--- src/rtl/flash_arbiter.sv ---
// flash_arbiter: shares one SPI flash between an instruction-fetch reader
// (port 0) and a data/DMA reader (port 1). Each grant runs a single-bit
// READ (0x03) with a 24-bit address and returns four bytes as a
// little-endian 32-bit word. Ties alternate between the two ports.
module flash_arbiter #(
    parameter int CLK_DIV = 1,
    parameter int ADDR_W  = 24
) (
    input  logic              ck,
    input  logic              rst_n,
    input  logic              req0,
    input  logic              req1,
    input  logic [ADDR_W-1:0] addr0,
    input  logic [ADDR_W-1:0] addr1,
    output logic              ack0,
    output logic              ack1,
    output logic [31:0]       rdata,
    output logic              busy,
    output logic              spi_sck,
    output logic              spi_cs,
    output logic              spi_mosi,
    input  logic              spi_miso
);

    // Divider counter counts 0..CLK_DIV-1 within one SCK half-period.
    localparam int              CW       = (CLK_DIV > 1) ? $clog2(CLK_DIV) : 1;
    localparam logic [CW-1:0]   CNT_LAST = CW'(CLK_DIV - 1);
    localparam logic [7:0]      CMD_READ = 8'h03;
    localparam logic [5:0]      LAST_BIT = 6'd63;
    localparam logic [5:0]      LAST_OUT = 6'd31;

    typedef enum logic [2:0] {
        IDLE,
        SETUP,
        SHIFT,
        DONE,
        GAP
    } state_t;

    state_t          state;
    logic [CW-1:0]   cnt;
    logic [5:0]      bit_cnt;
    logic            pri;        // port that wins the next tie
    logic            gnt;        // port currently being served
    logic [31:0]     shreg;      // cmd+addr going out, read data coming in
    logic [1:0]      rst_sync;
    logic            rst_int_n;

    logic            win;
    logic            start;
    logic            phase_end;
    logic            bit_end;
    logic            rx_bit;
    logic [31:0]     shreg_next;

    // Address bits above 24 are dropped; narrower addresses zero-extend.
    function automatic logic [23:0] to_addr24(input logic [ADDR_W-1:0] a);
        return 24'(a);
    endfunction

    // First received byte sits in the top of the shift word; it belongs in
    // rdata[7:0], so the byte order is reversed on the way out.
    function automatic logic [31:0] byte_swap(input logic [31:0] w);
        return {w[7:0], w[15:8], w[23:16], w[31:24]};
    endfunction

    // Reset asserts immediately and releases on a clock edge.
    always_ff @(posedge ck or negedge rst_n) begin
        if (!rst_n) begin
            rst_sync <= 2'b00;
        end else begin
            rst_sync <= {rst_sync[0], 1'b1};
        end
    end

    assign rst_int_n = rst_sync[1];

    // Tie goes to the port not served last; a lone request simply wins.
    always_comb begin
        win = 1'b0;
        if (req0 && req1) begin
            win = pri;
        end else begin
            win = req1;
        end
    end

    assign start      = (state == IDLE) && (req0 || req1);
    assign phase_end  = (cnt == CNT_LAST);
    // A bit ends on the last cycle of its high phase, where SCK falls.
    assign bit_end    = (state == SHIFT) && phase_end && spi_sck;
    // Only the second half of the frame carries flash data.
    assign rx_bit     = bit_cnt[5] ? spi_miso : 1'b0;
    assign shreg_next = {shreg[30:0], rx_bit};

    // Shift word: loaded with {READ, addr} at grant, shifts once per bit.
    always_ff @(posedge ck) begin
        if (start) begin
            shreg <= {CMD_READ, win ? to_addr24(addr1) : to_addr24(addr0)};
        end else if (bit_end) begin
            shreg <= shreg_next;
        end
    end

    // Transfer sequencer with registered SPI pins, acks, rdata and busy.
    always_ff @(posedge ck or negedge rst_int_n) begin
        if (!rst_int_n) begin
            state    <= IDLE;
            cnt      <= '0;
            bit_cnt  <= '0;
            pri      <= 1'b0;
            gnt      <= 1'b0;
            ack0     <= 1'b0;
            ack1     <= 1'b0;
            rdata    <= '0;
            busy     <= 1'b0;
            spi_sck  <= 1'b0;
            spi_cs   <= 1'b1;
            spi_mosi <= 1'b0;
        end else begin
            ack0 <= 1'b0;
            ack1 <= 1'b0;
            case (state)
                IDLE: begin
                    spi_cs  <= 1'b1;
                    spi_sck <= 1'b0;
                    if (start) begin
                        gnt      <= win;
                        pri      <= ~win;
                        busy     <= 1'b1;
                        spi_cs   <= 1'b0;
                        spi_mosi <= CMD_READ[7];
                        cnt      <= '0;
                        state    <= SETUP;
                    end
                end
                SETUP: begin
                    if (phase_end) begin
                        cnt     <= '0;
                        bit_cnt <= '0;
                        state   <= SHIFT;
                    end else begin
                        cnt <= cnt + 1'b1;
                    end
                end
                SHIFT: begin
                    if (!phase_end) begin
                        cnt <= cnt + 1'b1;
                    end else begin
                        cnt <= '0;
                        if (!spi_sck) begin
                            spi_sck <= 1'b1;
                        end else begin
                            spi_sck <= 1'b0;
                            if (bit_cnt == LAST_BIT) begin
                                spi_cs   <= 1'b1;
                                spi_mosi <= 1'b0;
                                rdata    <= byte_swap(shreg_next);
                                ack0     <= ~gnt;
                                ack1     <= gnt;
                                state    <= DONE;
                            end else begin
                                bit_cnt  <= bit_cnt + 1'b1;
                                // Next outgoing bit is the one below the
                                // current MSB; the read phase drives zero.
                                spi_mosi <= (bit_cnt < LAST_OUT) ? shreg[30] : 1'b0;
                            end
                        end
                    end
                end
                DONE: begin
                    cnt   <= '0;
                    state <= GAP;
                end
                GAP: begin
                    if (phase_end) begin
                        cnt   <= '0;
                        busy  <= 1'b0;
                        state <= IDLE;
                    end else begin
                        cnt <= cnt + 1'b1;
                    end
                end
                default: begin
                    state <= IDLE;
                end
            endcase
        end
    end

endmodule

--- config.mk ---
export PLATFORM = asap7
export DESIGN_NAME = flash_arbiter
export DESIGN_NICKNAME = d
export VERILOG_FILES = /design/src/rtl/flash_arbiter.sv
export SDC_FILE = /design/constraint.sdc
export NUM_CORES = 1
export LEC_CHECK = 0
export BUFFER_PORTS_ARGS = -buffer_cell BUFx4_ASAP7_75t_R
export CAP_MARGIN = 15
export CORE_UTILIZATION = 50
export CORNER = TC
export DETAILED_ROUTE_END_ITERATION = 10
export PLACE_DENSITY = 0.79
export SLEW_MARGIN = 20
export SYNTH_ARGS = -nofsm -noshare
export SYNTH_HDL_FRONTEND = slang
export SYNTH_SLANG_ARGS = --single-unit
--- constraint.sdc ---
# times in ps, capacitances in fF
create_clock -name ck -period 369 [get_ports ck]
set_input_delay 73.8 -clock ck [delete_from_list [all_inputs] [get_ports ck]]
set_output_delay 73.8 -clock ck [all_outputs]
set_load 1 [all_outputs]
# Word-level counts from Yosys, hierarchy flattened
# Index checks and enable logic that the tools add are counted.
# W data, S select, Z words.
classes:
  addsub: 2
  div: 0
  mul: 0
  shifts: 0
  reduce_logical: 21
  mux: 44
  n_eq_ne: 12
  order_cmp: 1
  bitwise: 3
op_table:
  columns: ["op", "count"]
  rows:
  - ["$mux W24", 3]
  - ["$mux W1", 24]
  - ["$mux W6", 4]
  - ["$mux W3", 6]
  - ["$pmux W3 S5", 1]
  - ["$ne A2 B2 Y1 const B", 6]
  - ["$pmux W6 S2", 1]
  - ["$reduce_and A4 Y1", 3]
  - ["$pmux W1 S2", 4]
  - ["$reduce_bool A2 Y1", 4]
  - ["$add A6 B1 Y6 const B", 1]
  - ["$eq A3 B2 Y1 const B", 2]
  - ["$eq A6 B6 Y1 const B", 1]
  - ["$lt A6 B5 Y1 const B", 1]
  - ["$reduce_and A2 Y1", 3]
  - ["$reduce_and A6 Y1", 1]
  - ["$reduce_and A5 Y1", 1]
  - ["$logic_and A1 B1 Y1", 4]
  - ["$eq A3 B1 Y1 const B", 1]
  - ["$eq A3 B3 Y1 const B", 1]
  - ["$logic_not A3 Y1", 1]
  - ["$not A1 Y1", 3]
  - ["$pmux W1 S3", 1]
  - ["$reduce_and A3 Y1", 1]
  - ["other kinds (5)", 5]
word_totals:
  reg_bits: 83
  ramBits: 0
  romBits: 0
  word_cells: 98
  latchBits: 0
  output_inout_bits: 38
  mem_count: 0
  input_bits: 53

# Longest topological paths before layout
# Gate-level depths: netlist (run 1).
logic_depth:
  depth_word: 6
  ltp_mapped: 7
  ltp_nobuf: 4

# Least setup slack after synthesis (run 1)
# Ideal clock, no wire load.
synth_timing:
  kind: "register to register"
  start: "register bit_cnt[0]"
  end: "register rdata[4]"
  setup_time_ps: 18.8
  path_buffers: 3
  slack_ps: 81.8
  path_stages_with_launch: 8
  arrival_time_ps: 268.5
  period_less_slack_ps: 287.2
  required_time_ps: 350.2
  cell_sequence: "DFFASRHQNx1 > OR5x1 > BUFx3 > OR4x1 > BUFx6f > BUFx12f > NAND2x1 > OA21x2"
synth_via:
  elab_chain_len: 2
synth_lines:
  columns: ["item", "line_no", "rtl"]
  rows:
  - ["start: declaration", "42", "logic [5:0] bit_cnt;"]
  - ["start signal: assignment", "163", "bit_cnt <= bit_cnt + 1'b1;"]
  - ["$eq A6 B6 Y1", "155", "if (bit_cnt == LAST_BIT) begin"]
  - ["$reduce_and A4 Y1 (no line)", null, null]
  - ["end signal: assignment", "158", "rdata <= byte_swap(shreg_next);"]
  - ["end: declaration", "17", "output logic [31:0] rdata,"]
# No other way between the ends.
# A chain may end at the register's enable or synchronous reset.

# Final worst setup path (run 1)
layout_timing:
  start: "register state[0]"
  end: "register shreg[23]"
layout_via:
  elab_chain_len: 4
  elab_cells_between_ends: 7
  cone_classes: "eq/ne (1); mux (1); reduce/logical (5)"
layout_lines:
  columns: ["item", "line_no", "rtl"]
  rows:
  - ["start: declaration", "40", "state_t state;"]
  - ["start signal: assignment", "108", "state <= IDLE;"]
  - ["start signal: assignment", "134", "state <= SETUP;"]
  - ["start signal: assignment", "141", "state <= SHIFT;"]
  - ["$eq A3 B2 Y1", "91", "assign bit_end = (state == SHIFT) && phase_end && spi_sck;"]
  - ["$logic_and A1 B1 Y1 (2 in a row)", "91", null]
  - ["$reduce_bool A2 Y1 (no line)", null, null]
  - ["end signal: assignment", "99", "shreg <= {CMD_READ, win ? to_addr24(addr1) : to_addr24(addr0)};"]
  - ["end signal: assignment", "101", "shreg <= shreg_next;"]
  - ["end: declaration", "45", "logic [31:0] shreg;"]
# Several ways; a longest one is shown, not always the timed one.

==> flow_metrics.py, run 1 <==
metrics = {
    "yosys": {
        "synth_xor_area_share_pct": 0.2669,
        "synthSimpleGateAreaFrac_pct": 12.32,
        "synth_comb_area_leader": "compound AO/OA/AOI/OAI gates",
        "netlist.area_leader.share_pct": 32.17,
        "synthMostInstantiatedCell": "INVx1",
        "synthDistinctLibCells": 31,
        "async_flop_share_pct": 62.20,
        "synth_commonest_cells": "58 x INVx1, 51 x DFFASRHQNx1, 35 x AND2x2, 32 x AOI21x1",
        "ys_seq_area_share_pct": 47.21,
        "netlist_area_um2": 60.10,
        "synthFlopType": "DFFASRHQNx1",
        "syn_inst": 403,
        "ys_ff_latch": 82,
        "avgSynthCellArea_um2": 0.1491,
        "yosys.area.top_type": "DFFASRHQNx1",
        "synth_fa_ha_area_share_pct": 0,
        "synth_area_leaders": "DFFASRHQNx1 32%, DFFHQNx1 15%, AOI211x1 7.0%, AOI21x1 6.2%, OAI22x1 5.6%",
        "yosysWarnings": 1,
        "synth_compound_area_share_pct": 31.47,
    },
    "global_routing": {
        "grt-ovfl-total": 0,
        "grt_use_total_pct": 8.742,
        "grt_pass1_wl_um": 1902,
        "grt_start_max_net_pins": 33,
        "grt_pass1_vias": 4056,
    },
    "clocking": {
        "clockBufferDepth": 2,
        "numClockSinks": 82,
        "cts_resized": 0,
        "clkTransAtPathRegs_ps": 23,
        "clock_latency_ps": 64,
        "postCtsSetupRepairBufs": 0,
        "cts_max_level": 3,
        "cts_tree": "done",
        "cts_made_buffers": 9,
        "root_buffer": "BUFx4",
    },
    "cells_and_area": {
        "nets": 592,
        "fin_util_pct": 63.00,
        "n_fill_cell": 610,
        "drive_gt1_share_pct": 36.58,
        "areaGrowthSynthToFinish_pct": 23.48,
        "num_antenna_cells": 0,
    },
    "worst_setup_path": {
        "timing.rr.end": "shreg[23]",
        "r2r_slack_ps": 56,
        "r2r-start": "state[0]",
        "crit_type": "reg -> reg",
        "worstPathMaxFanout": 32,
        "cp-start-kind": "register",
        "r2r_cells": 5,
        "required_ps": 416,
        "arrival_ps": 360,
        "end_kind": "register",
    },
    "die": {
        "die_h_um": 12.96,
        "initial_utilization_pct": 51.02,
        "core-area_um2": 117.8,
        "rows": 40,
        "io_pins": 91,
        "die_area_um2": 168.0,
        "die_w_um": 12.96,
    },
    "power": {
        "power_mw": 0.4119,
        "peakVddDrop_v": 0.003175,
        "p_per_area_nw_per_um2": 5550,
        "p_leak_nw": 65.37,
    },
    "timing": {
        "rsz0062_at_grt": "false",
        "relSlewSlack_pct": 47.35,
        "setup_viol": 0,
        "hold-worst-slack_ps": 16.27,
        "skew_ps": 4.281,
        "period_needed_ps": 312.8,
        "slew_violations": 0,
        "max_freq_ghz": 3.197,
        "hold_viol": 0,
        "totalNegativeSetupSlack_ps": 0,
        "tightest_slew_ps": 168.5,
        "timing.final.crit_share_pct": 84.78,
    },
    "place": {
        "hpwl_um": 871.8,
        "portBuffers": 90,
        "place.gp.congestion": 0.5509,
    },
    "route": {
        "avgViaCountPerCell": 6.683,
        "drtIter0Drc": 133,
        "first_pass_iters": 4,
        "drc": 0,
        "vias": 4170,
        "postRouteAntennaNets": 0,
        "wire_per_inst_um": 1.832,
        "wl_um": 1143,
    },
    "flow_run": {
        "maxCapViolations": 0,
    },
    "min_path": {
        "hold_class": "in -> async",
    },
    "status": {
        "outcome": "finished clean",
    },
}
[worst max-delay path, cell delays in order (launching register included)]
cell	delay, ps
DFFASRHQNx1	90
OA211x2	59
NAND2x1	25
BUFx3	55
AOI211x1	32
OAI22x1	20
[cell usage in the layout (no fill, tap or decap), drive strengths merged, types with 2 or more instances in the layout]
| master | netlist | routed |
|---|---|---|
| AO21 | 28 | 28 |
| INV | 58 | 60 |
| OR2 | 2 | 2 |
| AND2 | 35 | 35 |
| DFFASRHQN | 51 | 51 |
| BUF | 28 | 116 |
| AO221 | 3 | 3 |
| AND4 | 3 | 3 |
| NOR2 | 8 | 8 |
| OAI22 | 23 | 23 |
| AOI21 | 32 | 32 |
| OAI21 | 2 | 2 |
| AND3 | 5 | 5 |
| DFFHQN | 31 | 31 |
| OR3 | 6 | 6 |
| AOI211 | 24 | 24 |
| OR4 | 5 | 5 |
| OA211 | 8 | 8 |
| AOI22 | 2 | 2 |
| NAND2 | 12 | 12 |
| OA21 | 31 | 31 |
| TIEHI | 1 | 52 |
[through the flow]
step                      cells  cell area (µm²)  worst slack, ps
after detailed placement    607            72.16            68.67
after CTS                   624            74.21            64.28
after global routing        624            74.21            48.62
final                       624            74.21            56.17
after floorplan             454            62.33            81.75
after global placement      607            72.16            73.04
[state kept, by name (all words and copies together) (netlist names)]
register and cells:
rdata 32, spi_mosi 1, ack0 1, spi_cs 1, rst_sync 2, busy 1
bit_cnt 6, spi_sck 1, pri 1, ack1 1, state 3, shreg 31
gnt 1
[cell families (layout without fill, tap and decap cells)]
kind of cell	Yosys count	after routing
AND/OR/NAND/NOR	79	79
other	1	52
XOR/XNOR	1	1
AO/OA/AOI/OAI	154	154
flip-flops	82	82
buffers and inverters	86	176
[how the worst max path moves through the flow]
stage,start,endpoint,slack [ps],depth (start not counted)
floorplan,bit_cnt[0],rdata[4],82,7
global placement,state[0],shreg[0],73,5
detailed placement,state[1],spi_mosi,69,4
CTS,state[0],shreg[23],64,5
global route,state[0],shreg[23],49,5
finish,state[0],shreg[23],56,5
[report_power, final]
group,total [mW],internal (mW),leakage [nW],switching (mW)
Clock,0.183,0.0944,2.58,0.0890
Sequential,0.195,0.195,14.4,0.000177
Combinational,0.0334,0.0179,48.4,0.0154
[metal layers]
| layer | vias up | global-route usage, % | routed length, µm |
|---|---|---|---|
| M7 | - | 0 | 0 |
| M2 | 2235 | 19.30 | 402 |
| M5 | 0 | 3.114 | 57 |
| M1 | 1597 | - | - |
| M4 | 71 | 2.967 | 108 |
| M6 | 0 | 0 | 0 |
| M3 | 267 | 17.64 | 576 |
[repair_timing]
action / in CTS / in global routing
hold buffers: 1 / 0
endpoints found under the hold margin: 2 / 0
endpoints found under the setup margin: 0 / 0
[layout make-up]
type / instances / area (µm²) / area share (%)
clock inverters: 2 / 0.1750 / 0.2358
multi-input cells: 234 / 26.48 / 35.68
tie cells: 52 / 2.274 / 3.065
clock buffers: 14 / 1.808 / 2.436
well taps: 80 / 2.333 / 3.143
flip-flops and latches: 82 / 28.37 / 38.23
repair buffers: 102 / 10.22 / 13.77
inverters: 58 / 2.552 / 3.438
(Power assumes the default switching activity.)
==> run 2: changes to the inputs <==
--- a/config.mk
+++ b/config.mk
@@ -10,7 +10,7 @@
 export CORE_UTILIZATION = 50
 export CORNER = TC
 export DETAILED_ROUTE_END_ITERATION = 10
-export PLACE_DENSITY = 0.79
+export PLACE_DENSITY = 0.82
 export SLEW_MARGIN = 20
 export SYNTH_ARGS = -nofsm -noshare
 export SYNTH_HDL_FRONTEND = slang
==> constraint.sdc (replaced) <==
# times in ps, capacitances in fF
create_clock -name ck -period 270 [get_ports ck]
set_input_delay 54 -clock ck [delete_from_list [all_inputs] [get_ports ck]]
set_output_delay 54 -clock ck [all_outputs]
set_load 1 [all_outputs]
==> run 2 against run 1 <==
Effect of this change: combinational power is 38% higher; clock power rose by 54%; sequential power is 37% higher; clock skew shrank 0.41 ps.
==> flow_metrics.py, run 2 (same netlist as run 1, synthesis figures left out) <==
metrics = {
    "cells_and_area": {
        "ff_latch_area_um2": 28.37,
        "drive_gt1_share_pct": 38.35,
        "nets": 606,
        "reg_top3": "rdata x32, shreg x31, bit_cnt x6",
        "mostFrequentLayoutCells": "99 x BUFx4, 56 x INVx1, 52 x TIEHIx1",
        "areaGrowthSynthToFinish_pct": 26.95,
        "stdcell_area_um2": 76.30,
        "largest_reg_flops": 32,
        "regMostFlops": "rdata",
        "final_common_cell": "BUFx4",
        "multi_input_area_um2": 26.48,
        "num_antenna_cells": 0,
        "n_fill_cell": 570,
    },
    "timing": {
        "hold_viol": 0,
        "period_needed_ps": 262.4,
        "slew_violations": 0,
        "max_freq_ghz": 3.811,
        "tightest_slew_ps": 97.06,
        "rsz0062_at_grt": "false",
        "skew_ps": 3.869,
        "setup_viol": 0,
        "relSlewSlack_pct": 69.67,
        "timing.final.crit_share_pct": 97.18,
        "fin_ws_ps": 7.610,
    },
    "clocking": {
        "cts_max_level": 3,
        "cts_made_buffers": 9,
        "root_buffer": "BUFx4",
        "clockBufferDepth": 2,
        "clock_latency_ps": 62,
        "clkTransAtPathRegs_ps": 24,
        "cts_tree": "done",
        "numClockSinks": 82,
    },
    "route": {
        "avgViaCountPerCell": 6.544,
        "wl_m4_um": 98,
        "wire_per_inst_um": 1.792,
        "wl_um": 1143,
        "drc": 0,
        "postRouteAntennaNets": 0,
        "first_pass_iters": 4,
        "vias": 4175,
        "m3_length_um": 587,
        "wirelength_m2_um": 400,
        "drtIter0Drc": 113,
    },
    "worst_setup_path": {
        "arrival_ps": 311,
        "required_ps": 319,
        "crit_type": "reg -> reg",
        "timing.rr.end": "shreg[23]",
        "end_kind": "register",
        "r2r_slack_ps": 8,
        "worstPathMaxFanout": 32,
        "cp-start-kind": "register",
        "r2r_cells": 5,
        "r2r-start": "state[0]",
    },
    "place": {
        "dp_worst_setup_slack_ps": 4.062,
        "portBuffers": 90,
        "placed_cell_area_um2": 73.67,
        "place.gp.congestion": 0.5442,
        "hpwl_um": 876.4,
    },
    "global_routing": {
        "grt-ovfl-total": 0,
        "grt_use_total_pct": 8.611,
        "grt_start_max_net_pins": 33,
        "grt_pass1_wl_um": 1895,
        "grt_pass1_vias": 4146,
    },
    "die": {
        "io_pins": 91,
        "core-area_um2": 117.8,
        "initial_utilization_pct": 51.02,
        "die_area_um2": 168.0,
        "rows": 40,
        "die_w_um": 12.96,
        "die_h_um": 12.96,
    },
    "power": {
        "p_per_area_nw_per_um2": 7791,
        "peakVddDrop_v": 0.004581,
        "p_leak_nw": 70.50,
    },
    "min_path": {
        "hold_class": "in -> async",
    },
    "status": {
        "outcome": "finished clean",
    },
    "flow_run": {
        "maxCapViolations": 0,
    },
}
run 2: cell types whose count changed in the layout (fill, tap and decap cells not counted), sizes merged:
cell and delta:
INV -1, BUF +15
run 2: how the worst max path moves through the flow:
stage	end	slack [ps]	cells past startpoint	startpoint
2_1_floorplan	rdata[4]	-17	7	bit_cnt[0]
3_3_place_gp	rdata[11]	9	5	spi_sck
3_5_place_dp	rdata[10]	4	5	spi_sck
4_1_cts	rdata[10]	3	5	spi_sck
5_1_grt	shreg[23]	0.1	5	state[1]
6_report	shreg[23]	8	5	state[0]
run 2: cell type report:
class	instances	area share (%)
clock inverter	1	0.09555
inverter	58	3.363
clock buffer	15	2.943
tap	80	3.058
multi-input combinational	234	34.70
timing repair buffer	116	15.67
tie	52	2.981
sequential	82	37.19
run 2: timing repair:
action                                  CTS  global route
hold buffers                              2             0
resized for setup                         1             1
setup buffers                             0             1
endpoints found under the hold margin     2             0
endpoints found under the setup margin    1            18
run 2: through the flow:
step | power [mW] | hold slack (ps) | utilization, % | setup TNS (ps) | cells
2_1_floorplan | 0.2974 | 32.84 | - | -367.1 | 454
3_3_place_gp | 0.3213 | 47.73 | 62.54 | 0 | 619
3_5_place_dp | 0.3222 | 49.08 | 62.54 | 0 | 619
4_1_cts | 0.5962 | 12.68 | 64.64 | 0 | 637
5_1_grt | 0.6103 | 10.29 | 64.76 | 0 | 638
6_report | 0.5944 | 13.73 | 64.76 | 0 | 638
run 2: per-layer routing:
layer | vias up | GRT usage, % | share of wire [%]
M7 | - | 0 | 0
M6 | 0 | 0 | 0
M5 | 0 | 2.966 | 5.0
M4 | 63 | 2.201 | 8.6
M3 | 231 | 17.94 | 51
M2 | 2256 | 19.06 | 35
M1 | 1625 | - | -
run 2: worst max-delay path: stages (launching register included):
cell         delay [ps]
DFFASRHQNx1          74
OA211x2              51
NAND2x1              30
BUFx10               38
AOI211x1             23
OAI22x1              19
run 2: report_power, final:
group / switching, mW / internal [mW] / total (mW)
logic: 0.0211 / 0.0249 / 0.0460
registers: 0.000235 / 0.266 / 0.267
clock network: 0.118 / 0.163 / 0.282
total: 0.140 / 0.455 / 0.594
==> run 3: changes to the inputs <==
--- a/config.mk
+++ b/config.mk
@@ -10,7 +10,7 @@
 export CORE_UTILIZATION = 50
 export CORNER = TC
 export DETAILED_ROUTE_END_ITERATION = 10
-export PLACE_DENSITY = 0.82
+export PLACE_DENSITY = 0.79
 export SLEW_MARGIN = 20
 export SYNTH_ARGS = -nofsm -noshare
 export SYNTH_HDL_FRONTEND = slang
==> constraint.sdc (replaced) <==
# times in ps, capacitances in fF
create_clock -name ck -period 269 [get_ports ck]
set_input_delay 53.8 -clock ck [delete_from_list [all_inputs] [get_ports ck]]
set_output_delay 53.8 -clock ck [all_outputs]
set_load 1 [all_outputs]
==> run 3 against run 2 <==
Effect of this change: final cell count increased by 0.31%; design area down 0.63%; routed wire length decreased by 1.1%; core utilization decreased by 0.41 points; clock power shrank 26%; clock skew up 0.50 ps; count of clock-buffer cells in the layout down 4; global-route usage about the same; total power fell by 12%; sequential power about the same; die area is the same; combinational power about the same; critical path type is now reg -> out; critical endpoint is now spi_sck; largest cell class unchanged; largest power group is now registers.
==> flow_metrics.py, run 3 (same netlist as run 1, synthesis figures left out) <==
metrics = {
    "status": {
        "outcome": "finished clean",
    },
    "route": {
        "drc": 0,
        "wl_um": 1130,
        "drtIter0Drc": 102,
        "postRouteAntennaNets": 0,
        "wire_per_inst_um": 1.766,
        "vias": 4200,
        "avgViaCountPerCell": 6.563,
        "first_pass_iters": 4,
    },
    "worst_setup_path": {
        "r2r_slack_ps": 13,
        "cp-start-kind": "register",
        "crit_type": "reg -> out",
        "timing.rr.end": "shreg[11]",
        "r2r_cells": 5,
        "crit_start": "spi_sck",
        "arrival_ps": 206,
        "r2r-start": "state[0]",
        "end_kind": "primary output",
        "worstPathMaxFanout": 7,
        "required_ps": 215,
    },
    "place": {
        "portBuffers": 90,
        "placed_cell_area_um2": 74.14,
        "hpwl_um": 876.4,
        "dp_worst_setup_slack_ps": 14.12,
        "place.gp.congestion": 0.5348,
    },
    "timing": {
        "period_needed_ps": 260.0,
        "fin_ws_ps": 8.978,
        "setup_viol": 0,
        "timing.final.crit_share_pct": 96.66,
        "slew_violations": 0,
        "hold_viol": 0,
        "max_freq_ghz": 3.846,
        "rsz0062_at_grt": "false",
        "tightest_slew_ps": 77.19,
        "hold-worst-slack_ps": 13.30,
        "skew_ps": 4.366,
        "relSlewSlack_pct": 75.88,
    },
    "power": {
        "p_per_area_nw_per_um2": 6875,
        "peakVddDrop_v": 0.003934,
        "p_leak_nw": 69.96,
        "power_mw": 0.5213,
    },
    "die": {
        "die_area_um2": 168.0,
        "die_h_um": 12.96,
        "core-area_um2": 117.8,
        "initial_utilization_pct": 51.02,
        "io_pins": 91,
        "die_w_um": 12.96,
        "rows": 40,
    },
    "min_path": {
        "hold_class": "in -> async",
    },
    "cells_and_area": {
        "ff_latch_area_um2": 28.37,
        "reg_top3": "rdata x32, shreg x31, bit_cnt x6",
        "multi_input_area_um2": 26.48,
        "num_antenna_cells": 0,
        "final_common_cell": "BUFx4",
        "mostFrequentLayoutCells": "99 x BUFx4, 56 x INVx1, 52 x TIEHIx1",
        "nets": 609,
        "regMostFlops": "rdata",
        "areaGrowthSynthToFinish_pct": 26.15,
        "largest_reg_flops": 32,
        "n_fill_cell": 611,
        "stdcell_area_um2": 75.82,
        "drive_gt1_share_pct": 38.57,
    },
    "clocking": {
        "clock_latency_ps": 64,
        "numClockSinks": 82,
        "cts_max_level": 3,
        "clockBufferDepth": 2,
        "clkTransAtPathRegs_ps": 25,
        "root_buffer": "BUFx4",
        "cts_made_buffers": 9,
        "cts_tree": "done",
    },
    "flow_run": {
        "maxCapViolations": 0,
    },
    "global_routing": {
        "grt_use_total_pct": 8.592,
        "grt_pass1_wl_um": 1888,
        "grt_start_max_net_pins": 43,
        "grt_pass1_vias": 4200,
        "grt-ovfl-total": 0,
    },
}
run 3: changes by cell type in the layout (fill, tap and decap cells not counted), sizes merged:
cell | previous run | this run
INV | 59 | 62
BUF | 131 | 130
run 3: worst max path at each step:
stage / slack (ps) / cells past startpoint / endpoint
6_report: 9 / 3 / spi_sck
5_1_grt: 2 / 3 / spi_sck
4_1_cts: 9 / 3 / spi_sck
3_5_place_dp: 14 / 5 / rdata[9]
3_3_place_gp: 17 / 5 / rdata[9]
2_1_floorplan: -18 / 7 / rdata[4]
run 3: timing repair:
item,4_1_cts,5_1_grt
resized for setup,1,0
hold buffers,2,0
setup buffers,0,0
endpoints found under the hold margin,2,0
endpoints found under the setup margin,1,0
run 3: layer usage:
metal / wire, µm / up-vias / track usage [%] / part of all wire [%]
M7: 0 / - / 0 / 0
M6: 0 / 0 / 0 / 0
M5: 58 / 0 / 3.089 / 5.1
M4: 107 / 66 / 2.848 / 9.5
M3: 575 / 263 / 18.06 / 51
M2: 389 / 2241 / 18.11 / 34
M1: - / 1630 / - / -
run 3: per-stage QoR:
stage / setup TNS (ps) / utilization (%) / instances
final: 0 / 64.36 / 640
after global routing: 0 / 64.36 / 640
after CTS: 0 / 64.36 / 640
after detailed placement: 0 / 62.93 / 623
after global placement: 0 / 62.93 / 623
after floorplan: -399.1 / - / 454
run 3: report_power, final:
part           internal [mW]  total, mW  switching, mW
Sequential             0.267      0.268       0.000231
Combinational         0.0250     0.0458         0.0208
Clock                 0.0863      0.208          0.122
run 3: layout make-up:
type | count | share of cell area, %
well taps | 80 | 3.077
flip-flops and latches | 82 | 37.42
clock buffers | 11 | 1.577
repair buffers | 119 | 16.19
inverters | 58 | 3.385
multi-input cells | 234 | 34.92
clock inverters | 4 | 0.4231
tie cells | 52 | 3.000
run 3: critical path: stages (launching register included):
cell,delay (ps)
DFFASRHQNx1,64
BUFx3,29
INVx2,19
BUFx4,29
